File: config.mk
export PLATFORM = ihp-sg13g2
export DESIGN_NAME = vga_vtiming
export DESIGN_NICKNAME = d
export VERILOG_FILES = /design/src/rtl/vga_vtiming.sv
export SDC_FILE = /design/constraint.sdc
export NUM_CORES = 1
export LEC_CHECK = 0
export BUFFER_PORTS_ARGS = -buffer_cell sg13g2_buf_2
export CAP_MARGIN = 20
export CORE_ASPECT_RATIO = 1.2
export CORE_MARGIN = 24
export CORE_UTILIZATION = 30
export CTS_CLUSTER_DIAMETER = 30
export DETAILED_ROUTE_END_ITERATION = 7
export GPL_ROUTABILITY_DRIVEN = 1
export SLEW_MARGIN = 15
export SYNTH_ARGS = -nofsm -noshare
export SYNTH_HDL_FRONTEND = slang
export SYNTH_SLANG_ARGS = --single-unit
File: constraint.sdc
create_clock -name clk -period 3.2 [get_ports clk]
set_input_delay 0.96 -clock clk [delete_from_list [all_inputs] [get_ports clk]]
set_output_delay 0.96 -clock clk [all_outputs]
set_load 0.05 [all_outputs]
File: src/rtl/vga_vtiming.sv
// vga_vtiming -- vertical timing stage for the 800x600@60 SVGA pipeline.
//
// Counts horizontal lines (one per line_done strobe) and produces the
// vertical sync, the vertical-visible flag, the visible row index and a
// frame-start strobe. Every output is registered. The outputs reflect the
// line that starts after the line_done that caused the update.
//
// Ports
//   clk          in   system clock
//   rst_n        in   asynchronous reset, active-low
//   line_done    in   1-cycle strobe: horizontal line finished
//   sync_clr     in   1-cycle strobe: force restart at line 0 (wins over line_done)
//   vsync        out  vertical sync, VSYNC_POL during sync lines
//   v_visible    out  1 during visible lines
//   row          out  visible row index, 0 outside the visible region
//   vcount       out  raw line counter 0..V_TOTAL-1
//   frame_start  out  1-cycle pulse when vcount wraps to 0
//   frame_count  out  frames completed, wraps 255->0
//
// V_SYNC+V_BACK+V_VISIBLE+V_FRONT must not exceed 1024, and every
// region must be at least one line long.
module vga_vtiming #(
    parameter int   V_SYNC    = 4,
    parameter int   V_BACK    = 23,
    parameter int   V_VISIBLE = 600,
    parameter int   V_FRONT   = 1,
    parameter logic VSYNC_POL = 1'b1
) (
    input  logic       clk,
    input  logic       rst_n,
    input  logic       line_done,
    input  logic       sync_clr,
    output logic       vsync,
    output logic       v_visible,
    output logic [9:0] row,
    output logic [9:0] vcount,
    output logic       frame_start,
    output logic [7:0] frame_count
);

    localparam int V_TOTAL = V_SYNC + V_BACK + V_VISIBLE + V_FRONT;

    // Last line number of each region; the FSM leaves a region on the
    // line_done that ends this line.
    localparam logic [9:0] LAST_SYNC = 10'(V_SYNC - 1);
    localparam logic [9:0] LAST_BACK = 10'(V_SYNC + V_BACK - 1);
    localparam logic [9:0] LAST_VIS  = 10'(V_SYNC + V_BACK + V_VISIBLE - 1);
    localparam logic [9:0] LAST_LINE = 10'(V_TOTAL - 1);

    localparam logic [1:0] ST_SYNC  = 2'd0;
    localparam logic [1:0] ST_BACK  = 2'd1;
    localparam logic [1:0] ST_VIS   = 2'd2;
    localparam logic [1:0] ST_FRONT = 2'd3;

    logic [1:0] state;
    logic [1:0] state_n;
    logic [9:0] vcount_n;
    logic [9:0] row_n;
    logic       wrap;

    always_comb begin
        state_n  = state;
        vcount_n = vcount;
        row_n    = row;
        wrap     = 1'b0;
        if (sync_clr) begin
            state_n  = ST_SYNC;
            vcount_n = '0;
            row_n    = '0;
        end else if (line_done) begin
            if (vcount == LAST_LINE) begin
                vcount_n = '0;
            end else begin
                vcount_n = vcount + 10'd1;
            end
            case (state)
                ST_SYNC: begin
                    if (vcount == LAST_SYNC) begin
                        state_n = ST_BACK;
                    end
                end
                ST_BACK: begin
                    if (vcount == LAST_BACK) begin
                        state_n = ST_VIS;
                        row_n   = '0;
                    end
                end
                ST_VIS: begin
                    if (vcount == LAST_VIS) begin
                        state_n = ST_FRONT;
                        row_n   = '0;
                    end else begin
                        row_n = row + 10'd1;
                    end
                end
                ST_FRONT: begin
                    if (vcount == LAST_LINE) begin
                        state_n = ST_SYNC;
                        wrap    = 1'b1;
                    end
                end
                default: begin
                    state_n = ST_SYNC;
                end
            endcase
        end
    end

    // Output flags are decoded from the next state so that they change on
    // the same edge as vcount.
    always_ff @(posedge clk or negedge rst_n) begin
        if (!rst_n) begin
            state       <= ST_SYNC;
            vcount      <= '0;
            row         <= '0;
            vsync       <= VSYNC_POL;
            v_visible   <= 1'b0;
            frame_start <= 1'b0;
            frame_count <= '0;
        end else begin
            state       <= state_n;
            vcount      <= vcount_n;
            row         <= row_n;
            vsync       <= (state_n == ST_SYNC) ? VSYNC_POL : ~VSYNC_POL;
            v_visible   <= (state_n == ST_VIS);
            frame_start <= wrap;
            if (wrap) begin
                frame_count <= frame_count + 8'd1;
            end
        end
    end

endmodule

==> metrics.txt <==
# TYPE chip_impl_metric gauge
chip_impl_info{name="result_of_the_run",value="complete, no violations"} 1
chip_impl_info{name="synth_ff_type",value="sg13g2_dfrbpq_1"} 1
chip_impl_metric{name="drtPass1Iterations",unit=""} 4
chip_impl_metric{name="timing.final.ws_setup",unit="ns"} 1.492
chip_impl_info{name="post-synth-top-count-cell",value="sg13g2_dfrbpq_1"} 1
chip_impl_metric{name="period_minus_slack",unit="ns"} 1.708
chip_impl_metric{name="design.portCount",unit=""} 35
chip_impl_metric{name="finalWeightedCongestion",unit=""} 0.4917
chip_impl_metric{name="postLayoutCoreUtil",unit=""} 0.3584
chip_impl_info{name="critical_path.slowest_cell",value="sg13g2_and3_1"} 1
chip_impl_metric{name="grt_antenna_before_repair",unit=""} 0
chip_impl_metric{name="post_synth_mux_area_share",unit=""} 0
chip_impl_metric{name="worstPathMaxFanout",unit=""} 6
chip_impl_metric{name="slowest_delay",unit="ns"} 0.21
chip_impl_metric{name="placement.cell_area",unit="mm^2"} 0.003509
chip_impl_metric{name="global_route_wire_length_before_repair",unit="um"} 9741
chip_impl_info{name="worstSetupEndpointType",value="flip-flop"} 1
chip_impl_metric{name="power.density_cell_area",unit="mW/mm^2"} 220.0
chip_impl_metric{name="route.detailed.drc",unit=""} 0
chip_impl_metric{name="die_area",unit="mm^2"} 0.02273
chip_impl_metric{name="remaining_max_slew_budget_at_the_tightest_pin",unit=""} 0.8557
chip_impl_metric{name="post_synth_xor_area_fraction",unit=""} 0.06893
chip_impl_metric{name="post_synth_instance_area",unit="mm^2"} 0.003159
chip_impl_metric{name="drt_wl_total",unit="um"} 6200
chip_impl_metric{name="drtAntennaViolNets",unit=""} 0
chip_impl_info{name="tritoncts",value="built"} 1
chip_impl_metric{name="max_slew.worst_pin.slew",unit="ns"} 0.3618
chip_impl_metric{name="ir_worst_vdd",unit="V"} 0.002383
chip_impl_metric{name="finalMaxSlewViolations",unit=""} 0
chip_impl_metric{name="final_layout_size_suffix_gt1_frac",unit=""} 0.1944
chip_impl_metric{name="mappedNetlistNets",unit=""} 200
chip_impl_metric{name="grt_start_max_net_pins",unit=""} 9
chip_impl_metric{name="die_h",unit="um"} 160.4
chip_impl_info{name="top_cells_by_area_synth",value="sg13g2_dfrbpq_1 51%, sg13g2_nor2_1 6.7%, sg13g2_o21ai_1 5.5%, sg13g2_xnor2_1 5.1%, sg13g2_nand2_1 3.2%"} 1
chip_impl_metric{name="wire_per_inst",unit="um"} 24.60
chip_impl_metric{name="cts_max_level",unit=""} 3
chip_impl_metric{name="vias",unit=""} 1506
chip_impl_metric{name="post_cts_hold_buffer_count",unit=""} 0
chip_impl_metric{name="tritoncts.num_buffers",unit=""} 9
chip_impl_info{name="timing.hold.worst.class",value="flip-flop to flip-flop"} 1
chip_impl_metric{name="drt_iter0_markers",unit=""} 98
chip_impl_metric{name="synth.yosys.seq_area_share",unit=""} 0.5118
chip_impl_metric{name="fin_tns_setup",unit="ns"} 0
chip_impl_metric{name="yosysWarnings",unit=""} 1
chip_impl_metric{name="taps",unit=""} 0
chip_impl_metric{name="floorplan.initialDensity",unit=""} 0.3079
chip_impl_info{name="crit_path_start_kind",value="input port"} 1
chip_impl_metric{name="die_width",unit="um"} 141.7
chip_impl_metric{name="timing.final.hold_violations",unit=""} 0
chip_impl_metric{name="grt.overflow.total",unit=""} 0
chip_impl_metric{name="post-synth-top-area-fraction",unit=""} 0.5118
chip_impl_metric{name="cts-root-to-sink-buffers",unit=""} 2
chip_impl_metric{name="max-cap-violations",unit=""} 0
chip_impl_metric{name="fin_skew",unit="ns"} 0.003668
chip_impl_metric{name="timing.final.setup_violations",unit=""} 0
chip_impl_metric{name="antenna_cells_inserted",unit=""} 0
chip_impl_metric{name="synth_compound_area_frac",unit=""} 0.1102
chip_impl_metric{name="netlist_instances",unit=""} 196
chip_impl_metric{name="timing.final.crit_share",unit=""} 0.5338
chip_impl_metric{name="clock_pin_slew_of_the_registers_on_the_worst_case_setup_and_hold_paths",unit="ns"} 0.04
chip_impl_metric{name="synth-simple-area-share",unit=""} 0.2780
chip_impl_metric{name="cp_data_arrival_time",unit="ns"} 1.82
chip_impl_info{name="critical_path_cell_sequence",value="buf_2 -> nand2b_1 -> nor3_1 -> and3_1 -> nand4_1 -> xnor2_1"} 1
chip_impl_metric{name="syn_avg_cell_area",unit="um^2"} 16.12
chip_impl_info{name="post_synth_most_frequent_cells",value="33 x sg13g2_dfrbpq_1, 29 x sg13g2_nor2_1, 19 x sg13g2_o21ai_1, 15 x sg13g2_inv_1, 14 x sg13g2_nand2_1"} 1
chip_impl_metric{name="post-dp-hpwl",unit="um"} 4836
chip_impl_info{name="synth_comb_area_leader",value="simple AND/OR/NAND/NOR gates"} 1
chip_impl_metric{name="clock_sinks",unit=""} 33
chip_impl_metric{name="p_leak",unit="nW"} 421.0
chip_impl_metric{name="finalNetCount",unit=""} 251
chip_impl_metric{name="yosys.cell_types.count",unit=""} 27
chip_impl_metric{name="fmax",unit="GHz"} 0.5855
chip_impl_info{name="rsz0062_at_grt",value="no"} 1
chip_impl_metric{name="post_drt_via_cell_ratio",unit=""} 5.976
chip_impl_metric{name="layout.filler_cells",unit=""} 681
chip_impl_metric{name="synthToLayoutAreaGrowth",unit="%"} 16.43
chip_impl_metric{name="clkLatencyLatePin",unit="ns"} 0.22
chip_impl_metric{name="io_buffers",unit=""} 34
chip_impl_info{name="timing_worst_setup_path_type",value="input port to flip-flop"} 1
chip_impl_metric{name="cp_data_required_time",unit="ns"} 3.31
chip_impl_metric{name="pins_over_their_fanout_limit",unit=""} 0
chip_impl_metric{name="ctsResizeCount",unit=""} 0
chip_impl_metric{name="postCtsSetupBuffers",unit=""} 0
chip_impl_metric{name="ys_seq_elements",unit=""} 33
chip_impl_metric{name="standard_cell_rows",unit=""} 29
chip_impl_metric{name="pre_cts_ws",unit="ns"} 1.253
chip_impl_info{name="synthDominantAreaCellType",value="sg13g2_dfrbpq_1"} 1
chip_impl_metric{name="finish.instance_area",unit="mm^2"} 0.003678
chip_impl_metric{name="total_power",unit="mW"} 0.8092
chip_impl_info{name="clockRootBuffer",value="sg13g2_buf_4"} 1
chip_impl_metric{name="core_region_area",unit="mm^2"} 0.01026
chip_impl_metric{name="number_of_global_route_vias_before_repair",unit=""} 1591
chip_impl_metric{name="grt_use_total",unit=""} 0.03939
-- area by class of cell --
| type | count | area [um^2] | area share |
|---|---|---|---|
| Timing Repair Buffer | 42 | 366.5 | 0.09965 |
| Inverter | 15 | 81.65 | 0.02220 |
| Sequential cell | 33 | 1617 | 0.4396 |
| Clock buffer | 9 | 130.6 | 0.03552 |
| Multi-Input combinational cell | 146 | 1444 | 0.3927 |
| Clock inverter | 7 | 38.10 | 0.01036 |
-- through the flow --
step / cells / hold WS (ns)
6_report: 252 / 0.2896
5_1_grt: 252 / 0.3008
4_1_cts: 252 / 0.2931
3_5_place_dp: 236 / 0.2808
3_3_place_gp: 236 / 0.2700
2_1_floorplan: 196 / 0.3892
-- layer usage --
layer / wire length, um / GRT usage / up-vias
Metal2: 3346 / 0.09417 / 666
Metal3: 2734 / 0.06594 / 31
Metal4: 119 / 0 / 0
Metal5: 0 / 0 / -
Metal1: - / - / 809
-- placed cells by master, fill, tap and decap left out, drive strengths merged --
cell    count
nand3       7
inv        22
nand2b      4
nand4       3
or4         1
and4        1
buf        51
nor2b       4
a21oi       7
a22oi       8
and3        1
nor3       10
nor2       29
nor4       10
or3         1
o21ai      19
xor2        4
dfrbpq     33
and2        4
a21o        2
xnor2      11
nand2      14
or2         6
-- worst paths after layout --
path / from / end / slack (ns) / cells past startpoint
max in group asynchronous: rst_n / row[3] / 1.73 / 3
worst min register to register: frame_count[7] / frame_count[7] / 0.29 / 1
worst max register to register: vcount[5] / row[2] / 1.82 / 6
worst min-delay path: frame_count[7] / frame_count[7] / 0.29 / 1
worst max-delay path: sync_clr / frame_count[7] / 1.49 / 6
min in group asynchronous: rst_n / vcount[1] / 0.95 / 1
-- state kept, by name, summed over array words and instances (netlist names) --
| signal | flops |
|---|---|
| row | 10 |
| vcount | 10 |
| frame_count | 8 |
| state | 2 |
| frame_start | 1 |
| v_visible | 1 |
| vsync | 1 |
-- worst max-delay path: cells and delay by family --
kind                   cells  cell delay [ns]
XOR/XNOR                   1             0.11
buffers and inverters      1             0.08
AND/OR/NAND/NOR            4             0.66
-- where the power goes --
part	internal (mW)	switching, mW
clock	0.109	0.102
combinational	0.00952	0.0222
sequential	0.562	0.00370
-- cell families after synthesis --
group | count (synthesis)
and+or+nand+nor | 95
buffers and inverters | 17
AOI/OAI and AO/OA | 36
DFF | 33
xor gates and xnor gates | 15
(Power assumes the default switching activity.)
